`config.mk`:
```
export PLATFORM = ihp-sg13g2
export DESIGN_NAME = ptr_prefetch_flat
export DESIGN_NICKNAME = d
export VERILOG_FILES = /design/src/rtl/ptr_prefetch_if.sv /design/src/rtl/ptr_prefetch.sv /design/src/flat_wrapper.sv
export SDC_FILE = /design/constraint.sdc
export NUM_CORES = 1
export LEC_CHECK = 0
export BUFFER_PORTS_ARGS = -buffer_cell sg13g2_buf_4
export CAP_MARGIN = 10
export CORE_MARGIN = 25
export CORE_UTILIZATION = 30
export DETAILED_ROUTE_END_ITERATION = 16
export SLEW_MARGIN = 20
export SYNTH_ARGS = -nofsm -noshare
export SYNTH_HDL_FRONTEND = slang
export SYNTH_SLANG_ARGS = --single-unit
```
`constraint.sdc`:
```
create_clock -name clk -period 1.1 [get_ports clk]
set_input_delay 0.055 -clock clk [delete_from_list [all_inputs] [get_ports clk]]
set_output_delay 0.055 -clock clk [all_outputs]
set_load 0.02 [all_outputs]
```
`src/rtl/ptr_prefetch_if.sv`:
```
// Bundle of free-list read signals and consumer allocation signals for ptr_prefetch.
// The master view is the prefetcher; the slave view is the free list plus consumer.
interface ptr_prefetch_if #(
    parameter int DATA_WIDTH     = 10,
    parameter int PREFETCH_DEPTH = 4
) ();
    localparam int LVL_W = $clog2(PREFETCH_DEPTH) + 1;

    logic                  fl_init_done;
    logic                  fl_empty;
    logic                  fl_rd_req;
    logic [DATA_WIDTH-1:0] fl_rd_dout;
    logic                  alloc_valid;
    logic [DATA_WIDTH-1:0] alloc_ptr;
    logic                  alloc_req;
    logic [LVL_W-1:0]      alloc_level;
    logic [31:0]           alloc_total;
    logic                  alloc_underflow;

    modport master (
        input  fl_init_done, fl_empty, fl_rd_dout, alloc_req,
        output fl_rd_req, alloc_valid, alloc_ptr, alloc_level, alloc_total, alloc_underflow
    );

    modport slave (
        output fl_init_done, fl_empty, fl_rd_dout, alloc_req,
        input  fl_rd_req, alloc_valid, alloc_ptr, alloc_level, alloc_total, alloc_underflow
    );
endinterface

```
`src/rtl/ptr_prefetch.sv`:
```
// Pointer prefetcher: keeps a small show-ahead FIFO of free-list pointers topped up
// so a consumer can allocate one pointer per cycle despite the free-list read latency.
module ptr_prefetch #(
    parameter int DATA_WIDTH     = 10,
    parameter int PREFETCH_DEPTH = 4,
    parameter int RD_LATENCY     = 2
) (
    input  logic           clk,
    input  logic           rstn,
    ptr_prefetch_if.master bus
);
    localparam int ADDR_W = $clog2(PREFETCH_DEPTH);
    localparam int LVL_W  = $clog2(PREFETCH_DEPTH) + 1;

    typedef enum logic {
        WAIT_INIT = 1'b0,
        RUN       = 1'b1
    } state_t;

    state_t                state;
    state_t                next_state;
    logic [DATA_WIDTH-1:0] mem [PREFETCH_DEPTH];
    logic [ADDR_W-1:0]     wr_idx;
    logic [ADDR_W-1:0]     rd_idx;
    logic [LVL_W-1:0]      level;
    logic [RD_LATENCY-1:0] rd_pipe;
    logic [31:0]           inflight;
    logic [31:0]           total_q;
    logic                  underflow_q;
    logic                  rd_req;
    logic                  push;
    logic                  pop;

    always_ff @(posedge clk) begin
        if (!rstn) begin
            state <= WAIT_INIT;
        end else begin
            state <= next_state;
        end
    end

    // Reads are only issued while buffered plus in-flight pointers leave room, so the FIFO cannot overflow.
    always_comb begin
        next_state = state;
        rd_req     = 1'b0;
        case (state)
            WAIT_INIT: begin
                if (bus.fl_init_done) begin
                    next_state = RUN;
                end
            end
            RUN: begin
                rd_req = !bus.fl_empty &&
                         ((32'(level) + inflight) < 32'(PREFETCH_DEPTH));
            end
            default: next_state = WAIT_INIT;
        endcase
    end

    always_comb begin
        inflight = '0;
        for (int i = 0; i < RD_LATENCY; i++) begin
            inflight = inflight + 32'(rd_pipe[i]);
        end
    end

    // The flag leaving the last stage marks the cycle fl_rd_dout carries that read's pointer.
    always_ff @(posedge clk) begin
        if (!rstn) begin
            rd_pipe <= '0;
        end else begin
            rd_pipe[0] <= rd_req;
            for (int i = 1; i < RD_LATENCY; i++) begin
                rd_pipe[i] <= rd_pipe[i-1];
            end
        end
    end

    assign push = rd_pipe[RD_LATENCY-1];
    assign pop  = bus.alloc_req && (level != '0);

    always_ff @(posedge clk) begin
        if (rstn && push) begin
            mem[wr_idx] <= bus.fl_rd_dout;
        end
    end

    always_ff @(posedge clk) begin
        if (!rstn) begin
            wr_idx      <= '0;
            rd_idx      <= '0;
            level       <= '0;
            total_q     <= '0;
            underflow_q <= 1'b0;
        end else begin
            if (push) begin
                wr_idx <= wr_idx + ADDR_W'(1);
            end
            if (pop) begin
                rd_idx  <= rd_idx + ADDR_W'(1);
                total_q <= total_q + 32'd1;
            end
            if (push && !pop) begin
                level <= level + LVL_W'(1);
            end else if (pop && !push) begin
                level <= level - LVL_W'(1);
            end
            if (bus.alloc_req && (level == '0)) begin
                underflow_q <= 1'b1;
            end
        end
    end

    assign bus.fl_rd_req       = rd_req;
    assign bus.alloc_valid     = (level != '0);
    assign bus.alloc_ptr       = mem[rd_idx];
    assign bus.alloc_level     = level;
    assign bus.alloc_total     = total_q;
    assign bus.alloc_underflow = underflow_q;
endmodule
```
`src/flat_wrapper.sv`:
```
// flat-port wrapper written by rule: the top's interface ports become plain ports
module ptr_prefetch_flat 
#(
    parameter int DATA_WIDTH     = 10,
    parameter int PREFETCH_DEPTH = 4,
    parameter int RD_LATENCY     = 2
)
  (clk, rstn, bus_fl_init_done, bus_fl_empty, bus_fl_rd_dout, bus_alloc_req, bus_fl_rd_req, bus_alloc_valid, bus_alloc_ptr, bus_alloc_level, bus_alloc_total, bus_alloc_underflow);
  ptr_prefetch_if #(.DATA_WIDTH(DATA_WIDTH), .PREFETCH_DEPTH(PREFETCH_DEPTH)) bus_i ();
  input  logic clk;
  input  logic rstn;
  input wire logic [$bits(bus_i.fl_init_done)-1:0] bus_fl_init_done;
  input wire logic [$bits(bus_i.fl_empty)-1:0] bus_fl_empty;
  input wire logic [$bits(bus_i.fl_rd_dout)-1:0] bus_fl_rd_dout;
  input wire logic [$bits(bus_i.alloc_req)-1:0] bus_alloc_req;
  output wire logic [$bits(bus_i.fl_rd_req)-1:0] bus_fl_rd_req;
  output wire logic [$bits(bus_i.alloc_valid)-1:0] bus_alloc_valid;
  output wire logic [$bits(bus_i.alloc_ptr)-1:0] bus_alloc_ptr;
  output wire logic [$bits(bus_i.alloc_level)-1:0] bus_alloc_level;
  output wire logic [$bits(bus_i.alloc_total)-1:0] bus_alloc_total;
  output wire logic [$bits(bus_i.alloc_underflow)-1:0] bus_alloc_underflow;
  assign bus_i.fl_init_done = bus_fl_init_done;
  assign bus_i.fl_empty = bus_fl_empty;
  assign bus_i.fl_rd_dout = bus_fl_rd_dout;
  assign bus_i.alloc_req = bus_alloc_req;
  assign bus_fl_rd_req = bus_i.fl_rd_req;
  assign bus_alloc_valid = bus_i.alloc_valid;
  assign bus_alloc_ptr = bus_i.alloc_ptr;
  assign bus_alloc_level = bus_i.alloc_level;
  assign bus_alloc_total = bus_i.alloc_total;
  assign bus_alloc_underflow = bus_i.alloc_underflow;
  ptr_prefetch #(.DATA_WIDTH(DATA_WIDTH), .PREFETCH_DEPTH(PREFETCH_DEPTH), .RD_LATENCY(RD_LATENCY)) u_core (.clk(clk), .rstn(rstn), .bus(bus_i));
endmodule
```
==> results of run 1 <==
through the flow:
| step | instance area, um^2 | hold WS (ns) |
|---|---|---|
| 5_1_grt | 10800 | 0.156 |
| 2_1_floorplan | 8250 | 0.180 |
| 6_report | 10800 | 0.151 |
| 3_5_place_dp | 9480 | 0.248 |
| 4_1_cts | 10600 | 0.141 |
| 3_3_place_gp | 9480 | 0.246 |
sequential cells by signal, indices dropped and copies added (netlist names), named ones only:
name	count
u_core.bus.alloc_level	3
u_core.rd_idx	2
u_core.rd_pipe	2
u_core.mem	40
u_core.bus.alloc_total	32
u_core.bus.alloc_underflow	1
u_core.wr_idx	2
u_core.state	1
cell usage in the layout (no fill, tap or decap), types with 5 or more instances in the layout:
master / n
tiehi: 85
buf_4: 70
buf_1: 67
dfrbpq_1: 62
mux2_1: 60
nor2_1: 39
inv_1: 26
dfrbpq_2: 23
and2_1: 19
buf_16: 17
dlygate4sd3_1: 14
nand4_1: 11
nor3_2: 10
mux4_1: 10
nand2_1: 10
o21ai_1: 9
nor4_2: 9
nand3_1: 9
a21oi_1: 8
xor2_1: 7
buf_2: 7
or3_1: 6
xnor2_1: 6
nor3_1: 5
what timing repair did:
item | CTS | global route
setup buffers | 1 | 12
pin swaps | 2 | 6
resized for setup | 7 | 16
cloned | 0 | 0
hold endpoints to repair | 46 | 0
endpoints found under the setup margin | 24 | 29
hold buffers | 14 | 0
per-layer routing:
metal	global-route usage (%)	share of wire, %	vias up
Metal1	-	-	1729
Metal2	11.4	54	1296
Metal3	7.42	45	21
Metal4	0	1.5	0
Metal5	0	0	-
worst max-delay path by stage:
stage | end | slack, ns
after floorplan | u_core.bus.alloc_total[31] | -0.03
after global placement | u_core.bus.alloc_total[21] | -0.05
after detailed placement | u_core.bus.alloc_total[21] | -0.05
after CTS | bus_fl_rd_req | -0.06
after global routing | u_core.bus.alloc_total[19] | -0.15
final | u_core.bus.alloc_total[21] | -0.05
cell families after synthesis:
family,Yosys count
other cells,1
simple gates,127
xor+xnor,13
compound gates,20
flops,85
buf+inv,37
mux,70
power breakdown:
group	switching (mW)	total [mW]	internal (mW)
sequential	0.0633	4.47	4.40
combinational	0.422	0.961	0.540
clock	1.00	3.25	2.24
total	1.48	8.67	7.19
critical path, stage by stage (launching register included):
cell,delay (ns)
dfrbpq_2,0.18
nand3_1,0.13
or4_1,0.27
buf_4,0.13
nor4_2,0.13
mux2_1,0.19
area by class of cell:
class                      instances  share of cell area [%]
multi-input combinational        230                    29.5
timing repair buffer             157                    17.2
inverter                          16                   0.857
clock inverter                    11                   0.555
tie                               85                    5.72
sequential                        85                    39.0
clock buffer                      21                    7.21
==> impl_metrics.toml, run 1 <==
[status]
status = "finished, violations left"
violations = "max-fanout violations, negative setup slack"

[yosys]
synth-compound-area-share_pct = 2.45
synth.area.mux_share_pct = 19.5
synth_cell_types = 30
synth.avg_cell_area_um2 = 21.4
synth_xor_area_share_pct = 2.50
synth-simple-area-share_pct = 16.1
synth_commonest_cells = "dfrbpq_1 (85), mux2_1 (60), nor2_1 (39)"
synth_area_um2 = 7540
yosysMostFrequentCell = "dfrbpq_1"
synth-main-ff-cell = "dfrbpq_1"
synth_cells = 353
synthTopCellsByArea = "dfrbpq_1 (55%), mux2_1 (14%), mux4_1 (5.1%)"
synth_comb_area_leader = "multiplexers"
yosysSeqAreaShare_pct = 55.2
synth.largest_area_cell = "dfrbpq_1"
synth_top_area_share_pct = 55.2
yosysWarnings = 1
synth-seq-cells = 85

[clock_network]
clock_sinks = 85
htreeDepth = 4
clock_tree.buffer_depth = 2
cts_tree = "built"
cts-buffers-inserted = 17
clkSlewWorstSetupHoldPaths_ns = 0.03
cts_root_buf = "buf_8"
clock_latency_ns = 0.29

[drt]
drtIter0Drc = 115
dr_wl_metal3_mm = 6.25
wl_per_cell_um = 23.2
wl_mm = 14.0
drc = 0
viasPerCell = 5.03
dr_wl_metal4_um = 210
wl_metal2_mm = 7.56
dr.pass1.iters = 4
vias = 3046
detail-route-antenna-nets = 0

[flow_run]
drv_cap = 0

[floorplanning]
chipHeight_um = 209
die_x_um = 209
initial_core_util_pct = 30.8
fp-row-count = 41
pin_count = 63
die-area_um2 = 43500
n_tap_cell = 0
core_area_um2 = 24500

[setup_path]
rr_worst_depth = 5
crit_start = "u_core.bus.alloc_total[13]"
r2r_start = "u_core.bus.alloc_total[13]"
reg2reg_to = "u_core.bus.alloc_total[21]"
crit_path_end_kind = "flip-flop"
crit_path_max_fanout = 7
crit_path_start_kind = "flip-flop"
cp.arrival_ns = 1.33
worstSetupPathType = "flip-flop to flip-flop"
reg2reg_slack_ns = -0.05
cp.required_ns = 1.28

[global_route]
track_usage_pct = 4.61
grt_max_degree = 17
grt_pass1_vias = 3368
antenna_found_initial = 0
grt_pass1_wl_mm = 22.5
gr-total-overflow = 0

[sta]
setup_viol = 13
hold_viol_final = 0
fmax_mhz = 867
post-route-period-util_pct = 105
finalCriticalPeriod_ns = 1.15
setup_tns_ns = -0.284
fin_ws_ns = -0.0529
drv_fanout = 1
worst_pin_slew_ns = 0.243
finalMaxSlewViolations = 0
relSlewSlack_pct = 90.3
skew_ns = 0.00566
grt_setup_unrepaired = "yes"

[placement]
dp_cells = 546
place_ws_ns = -0.0539
dp_hpwl_mm = 10.8
place_congestion = 0.515
numPortBuffers = 62

[finish]
final_util_pct = 44.1
drive_gt1_share_pct = 24.1
nets = 607
multi_input_area_um2 = 3180
regArea_um2 = 4210
nFillCells = 1456
syn_to_final_growth_pct = 43.1
instances_no_fill = 605
num_antenna_cells = 0

[pwr]
powerDensity_nw_per_um2 = 804
power_leakage_nw = 928
ir_worst_vdd_uv = 6820
power_mw = 8.67

[min_path]
min_to = "u_core.bus.alloc_total[3]"
min-delay-start = "bus_alloc_req"
hold_path_depth = 5
hold_path.class = "primary input to flip-flop"
Power figures use the tool's default switching activity.
==> run 2, diff against run 1 <==
--- a/config.mk
+++ b/config.mk
@@ -6,10 +6,10 @@
 export NUM_CORES = 1
 export LEC_CHECK = 0
 export BUFFER_PORTS_ARGS = -buffer_cell sg13g2_buf_4
-export CAP_MARGIN = 10
 export CORE_MARGIN = 25
 export CORE_UTILIZATION = 30
 export DETAILED_ROUTE_END_ITERATION = 16
+export PLACE_DENSITY = 0.54
 export SLEW_MARGIN = 20
 export SYNTH_ARGS = -nofsm -noshare
 export SYNTH_HDL_FRONTEND = slang
==> constraint.sdc (replaced) <==
create_clock -name clk -period 1.1 [get_ports clk]
set_input_delay 0.055 -clock clk [delete_from_list [all_inputs] [get_ports clk]]
set_output_delay 0.055 -clock clk [all_outputs]
set_load 0.01 [all_outputs]
==> run 2 against run 1 <==
Compared with the run above:
- global-route usage about the same
- die area unchanged
- the run still ends with max-fanout violations, negative setup slack unresolved
- utilization is 0.27 points lower
- highest routed layer unchanged
==> impl_metrics.toml, run 2 (synthesized netlist as in run 1, its figures left out) <==
[clock_network]
clock_latency_ns = 0.29
cts_root_buf = "buf_8"
cts-buffers-inserted = 17
clock_tree.buffer_depth = 2
htreeDepth = 4
cts_tree = "built"
clock_sinks = 85
clkSlewWorstSetupHoldPaths_ns = 0.03

[placement]
numPortBuffers = 62
place_congestion = 0.493
place_ws_ns = -0.123
dp_hpwl_mm = 11.2
dp_cells = 551
place_area_um2 = 9450

[finish]
nFillCells = 1461
fin_area_um2 = 10700
regMostFlops = "u_core.mem"
final_cell_mix = "tiehi (85), dfrbpq_1 (73), buf_4 (68), buf_1 (61), mux2_1 (60)"
num_antenna_cells = 0
syn_to_final_growth_pct = 42.2
final_common_cell = "tiehi"
nets = 600
largest_reg_flops = 40
instances_no_fill = 598
drive_gt1_share_pct = 22.7

[global_route]
gr-total-overflow = 0
track_usage_pct = 4.64
grt_max_degree = 17
grt_pass1_vias = 3420
antenna_found_initial = 0
grt_pass1_wl_mm = 22.5

[pwr]
sequentialPowerShare_pct = 52.1
ir_worst_vdd_uv = 22400
power_leakage_nw = 929
p_sw_mw = 1.42
swShare_pct = 16.6
clkPwrFrac_pct = 38.0
powerDensity_nw_per_um2 = 799
p_int_mw = 7.14
p_comb_share_pct = 9.9

[setup_path]
worstSetupPathType = "flip-flop to flip-flop"
crit_chain = "nand3_1 -> or4_1 -> buf_4 -> buf_8 -> nor4_2 -> mux2_1"
cp_top_family = "simple AND/OR/NAND/NOR gates"
cp.arrival_ns = 1.34
crit_path_top_delay_cell = "or4_1"
path_buf_inv = 2
crit_path_start_kind = "flip-flop"
crit_path_max_fanout = 5
max_stage_delay_ns = 0.21
crit_path_end_kind = "flip-flop"
cp.required_ns = 1.28

[sta]
setup_viol = 11
finalCriticalPeriod_ns = 1.17
fin_ws_ns = -0.0655
post-route-period-util_pct = 106
finalMaxSlewViolations = 0
hold_viol_final = 0
drv_fanout = 1
skew_ns = 0.00742
relSlewSlack_pct = 92.2
fmax_mhz = 858
grt_setup_unrepaired = "yes"
hold_slack_ns = 0.0294
worst_pin_slew_ns = 0.196

[drt]
drc = 0
wl_mm = 14.6
dr.pass1.iters = 4
drtIter0Drc = 120
viasPerCell = 5.11
wl_per_cell_um = 24.4
detail-route-antenna-nets = 0
vias = 3054

[min_path]
hold_path.class = "primary input to flip-flop"

[status]
status = "finished, violations left"
violations = "max-fanout violations, negative setup slack"

[floorplanning]
initial_core_util_pct = 30.8
die-area_um2 = 43500
core_area_um2 = 24500
n_tap_cell = 0
pin_count = 63
die_x_um = 209
fp-row-count = 41
chipHeight_um = 209

[flow_run]
drv_cap = 0
run 2: changes by cell type in the layout (fill, tap and decap cells not counted), sizes merged:
cell and delta:
buf -6, dlygate4sd3 -1
run 2: power groups by stage:
stage               Sequential [mW]  Combinational, mW  Clock (mW)
detailed placement             4.50              0.825           0
global placement               4.50              0.823           0
floorplan                      4.49              0.477           0
finish                         4.47              0.846        3.26
global route                   4.48              0.934        3.44
CTS                            4.47              0.869        3.33
run 2: routing by layer:
layer | wire length [um] | part of all wire [%] | track usage, %
Metal3 | 6370 | 44 | 7.49
Metal2 | 8030 | 55 | 11.5
Metal5 | 0 | 0 | 0
Metal4 | 178 | 1.2 | 0
run 2: metrics by stage:
stage / util [%] / TNS (ns) / total power [mW]
2_1_floorplan: - / 0 / 4.96
3_3_place_gp: 38.6 / -0.669 / 5.32
3_5_place_dp: 38.6 / -1.16 / 5.33
4_1_cts: 43.4 / -0.386 / 8.67
5_1_grt: 43.8 / -1.62 / 8.85
6_report: 43.8 / -0.313 / 8.57
run 2: layout make-up:
cell class                      count  area, um^2  share of cell area (%)
Tie cell                           85         617                    5.75
Clock buffer                       21         778                    7.26
Inverter                           16        88.9                   0.829
Sequential cell                    85        4190                    39.0
Multi-Input combinational cell    230        3190                    29.7
Clock inverter                     11        59.9                   0.558
Timing Repair Buffer              150        1810                    16.9
run 2: tightest hold or removal path: stages:
cell,delay [ns]
buf_4,0.07
nand4_1,0.05
xor2_1,0.08
nor2_1,0.04
run 2: path summary, 6_finish.rpt:
kind | startpoint | to | slack (ns) | depth (start not counted)
worst max-delay path | u_core.bus.alloc_total[14] | u_core.bus.alloc_total[21] | -0.07 | 6
worst min-delay path | bus_alloc_req | u_core.bus.alloc_total[2] | 0.03 | 4
worst min register to register | u_core.rd_pipe[0] | u_core.rd_pipe[1] | 0.29 | 1
worst max register to register | u_core.bus.alloc_total[14] | u_core.bus.alloc_total[21] | -0.07 | 6
run 2: timing repair:
item                       CTS  global route
cloned                       0             0
hold buffers                13             0
setup endpoints to repair   29            27
pin swaps                    8             7
setup buffers                1             1
hold endpoints to repair    43             0
resized for setup           18            13
==> run 3, diff against run 2 <==
--- a/config.mk
+++ b/config.mk
@@ -10,6 +10,8 @@
 export CORE_UTILIZATION = 30
 export DETAILED_ROUTE_END_ITERATION = 16
 export PLACE_DENSITY = 0.54
+export REMOVE_ABC_BUFFERS = 1
+export SKIP_LAST_GASP = 1
 export SLEW_MARGIN = 20
 export SYNTH_ARGS = -nofsm -noshare
 export SYNTH_HDL_FRONTEND = slang
==> run 3 against run 2 <==
Compared with the run above:
- the flow still finishes with violations (max-fanout violations, negative setup slack)
- first-iteration DRC count grew 13%
- setup slack got worse by 0.042 ns
- die area unchanged
- clock power is 2% lower
- final cell count grew 1.8%
- critical path type unchanged
- utilization increased by 0.45 points
- hold slack improved by 0.0051 ns
- largest cell class unchanged
- clock-buffer cell count shrank 4
- combinational power is 5.9% higher
- sequential power is essentially flat
- clock skew shrank 0.0019 ns
==> impl_metrics.toml, run 3 (synthesized netlist as in run 1, its figures left out) <==
[status]
violations = "max-fanout violations, negative setup slack"
status = "finished, violations left"

[sta]
post-route-period-util_pct = 110
fmax_mhz = 828
drv_fanout = 1
grt_setup_unrepaired = "yes"
setup_viol = 16
worst_pin_slew_ns = 0.201
setup_tns_ns = -1.08
finalCriticalPeriod_ns = 1.21
relSlewSlack_pct = 92.0
hold_viol_final = 0
finalMaxSlewViolations = 0
skew_ns = 0.00554
fin_ws_ns = -0.107

[floorplanning]
chipHeight_um = 209
die_x_um = 209
fp-row-count = 41
initial_core_util_pct = 30.8
core_area_um2 = 24500
pin_count = 63
die-area_um2 = 43500
n_tap_cell = 0

[setup_path]
reg2reg_to = "u_core.bus.alloc_total[22]"
crit_path_max_fanout = 8
cp.arrival_ns = 1.39
crit_path_end_kind = "flip-flop"
worstSetupPathType = "flip-flop to flip-flop"
rr_worst_depth = 5
reg2reg_slack_ns = -0.11
r2r_start = "u_core.bus.alloc_total[9]"
crit_path_start_kind = "flip-flop"
cp.required_ns = 1.28

[finish]
regMostFlops = "u_core.mem"
fin_area_um2 = 10800
drive_gt1_share_pct = 22.2
final_common_cell = "tiehi"
num_antenna_cells = 0
syn_to_final_growth_pct = 43.7
largest_reg_flops = 40
nets = 615
final_util_pct = 44.3
final_cell_mix = "tiehi (85), dfrbpq_1 (78), buf_4 (68), buf_1 (67), mux2_1 (60)"

[drt]
wl_per_cell_um = 24.5
dr.pass1.iters = 4
viasPerCell = 5.17
wl_mm = 14.9
drc = 0
vias = 3146
wl_metal2_mm = 7.89
dr_wl_metal3_mm = 6.89
drtIter0Drc = 135
dr_wl_metal4_um = 112
detail-route-antenna-nets = 0

[clock_network]
clock_sinks = 85
htreeDepth = 4
clock_tree.buffer_depth = 2
cts_root_buf = "buf_8"
clock_latency_ns = 0.30
cts-buffers-inserted = 17
clkSlewWorstSetupHoldPaths_ns = 0.03
cts_tree = "built"

[placement]
place_congestion = 0.496
place_area_um2 = 9430
numPortBuffers = 62
dp_hpwl_mm = 11.2
place_ws_ns = -0.129

[pwr]
ir_worst_vdd_uv = 12000
powerDensity_nw_per_um2 = 790
power_leakage_nw = 927
power_mw = 8.56

[global_route]
track_usage_pct = 4.77
grt_max_degree = 17
grt_pass1_wl_mm = 22.9
gr-total-overflow = 0
antenna_found_initial = 0
grt_pass1_vias = 3443

[flow_run]
drv_cap = 0

[min_path]
min-delay-start = "bus_alloc_req"
min_to = "u_core.rd_idx[1]"
hold_path.class = "primary input to flip-flop"
hold_path_depth = 4
[run 3: report_power, final]
part	internal [mW]	switching [mW]
clock network	2.20	1.00
logic	0.523	0.373
registers	4.40	0.0577
[run 3: per-stage QoR]
step | hold slack (ns) | std cells
after floorplan | 0.140 | 416
after global placement | 0.249 | 553
after detailed placement | 0.253 | 553
after CTS | 0.0155 | 604
after global routing | 0.0412 | 609
final | 0.0344 | 609
[run 3: timing repair]
action,CTS,global route
pin swaps,17,15
hold buffers,13,0
setup buffers,11,8
hold endpoints to repair,43,0
endpoints found under the setup margin,32,35
gates cloned,0,0
resized for setup,23,21
[run 3: cell type report]
cell class	count	area, um^2
inverter	16	92.5
timing repair buffer	165	1960
multi-input combinational	230	3190
fill	1441	13600
clock inverter	11	59.9
sequential	85	4180
tie	85	617
clock buffer	17	749
[run 3: worst max-delay path by stage]
stage                     slack (ns)  cells past startpoint                          to                       from
after floorplan                -0.29                      3            u_core.mem[1][0]                       rstn
after global placement         -0.11                      5  u_core.bus.alloc_total[19]  u_core.bus.alloc_total[9]
after detailed placement       -0.13                      5  u_core.bus.alloc_total[19]  u_core.bus.alloc_total[9]
after CTS                      -0.08                      6  u_core.bus.alloc_total[20]  u_core.bus.alloc_total[8]
after global routing           -0.18                      6  u_core.bus.alloc_total[20]  u_core.bus.alloc_total[9]
final                          -0.11                      5  u_core.bus.alloc_total[22]  u_core.bus.alloc_total[9]
[run 3: worst max-delay path, cell delays in order, from the launching register on]
cell and delay (ns):
dfrbpq_2 0.18, nand4_1 0.14, or4_1 0.29, buf_8 0.12
nor4_2 0.16, mux2_1 0.19
[run 3: routing by layer]
metal	vias up	part of all wire, %	GRT usage [%]
Metal1	1737	-	-
Metal2	1376	53	11.3
Metal3	31	46	8.07
Metal4	2	0.75	0.0307
Metal5	-	0.047	0
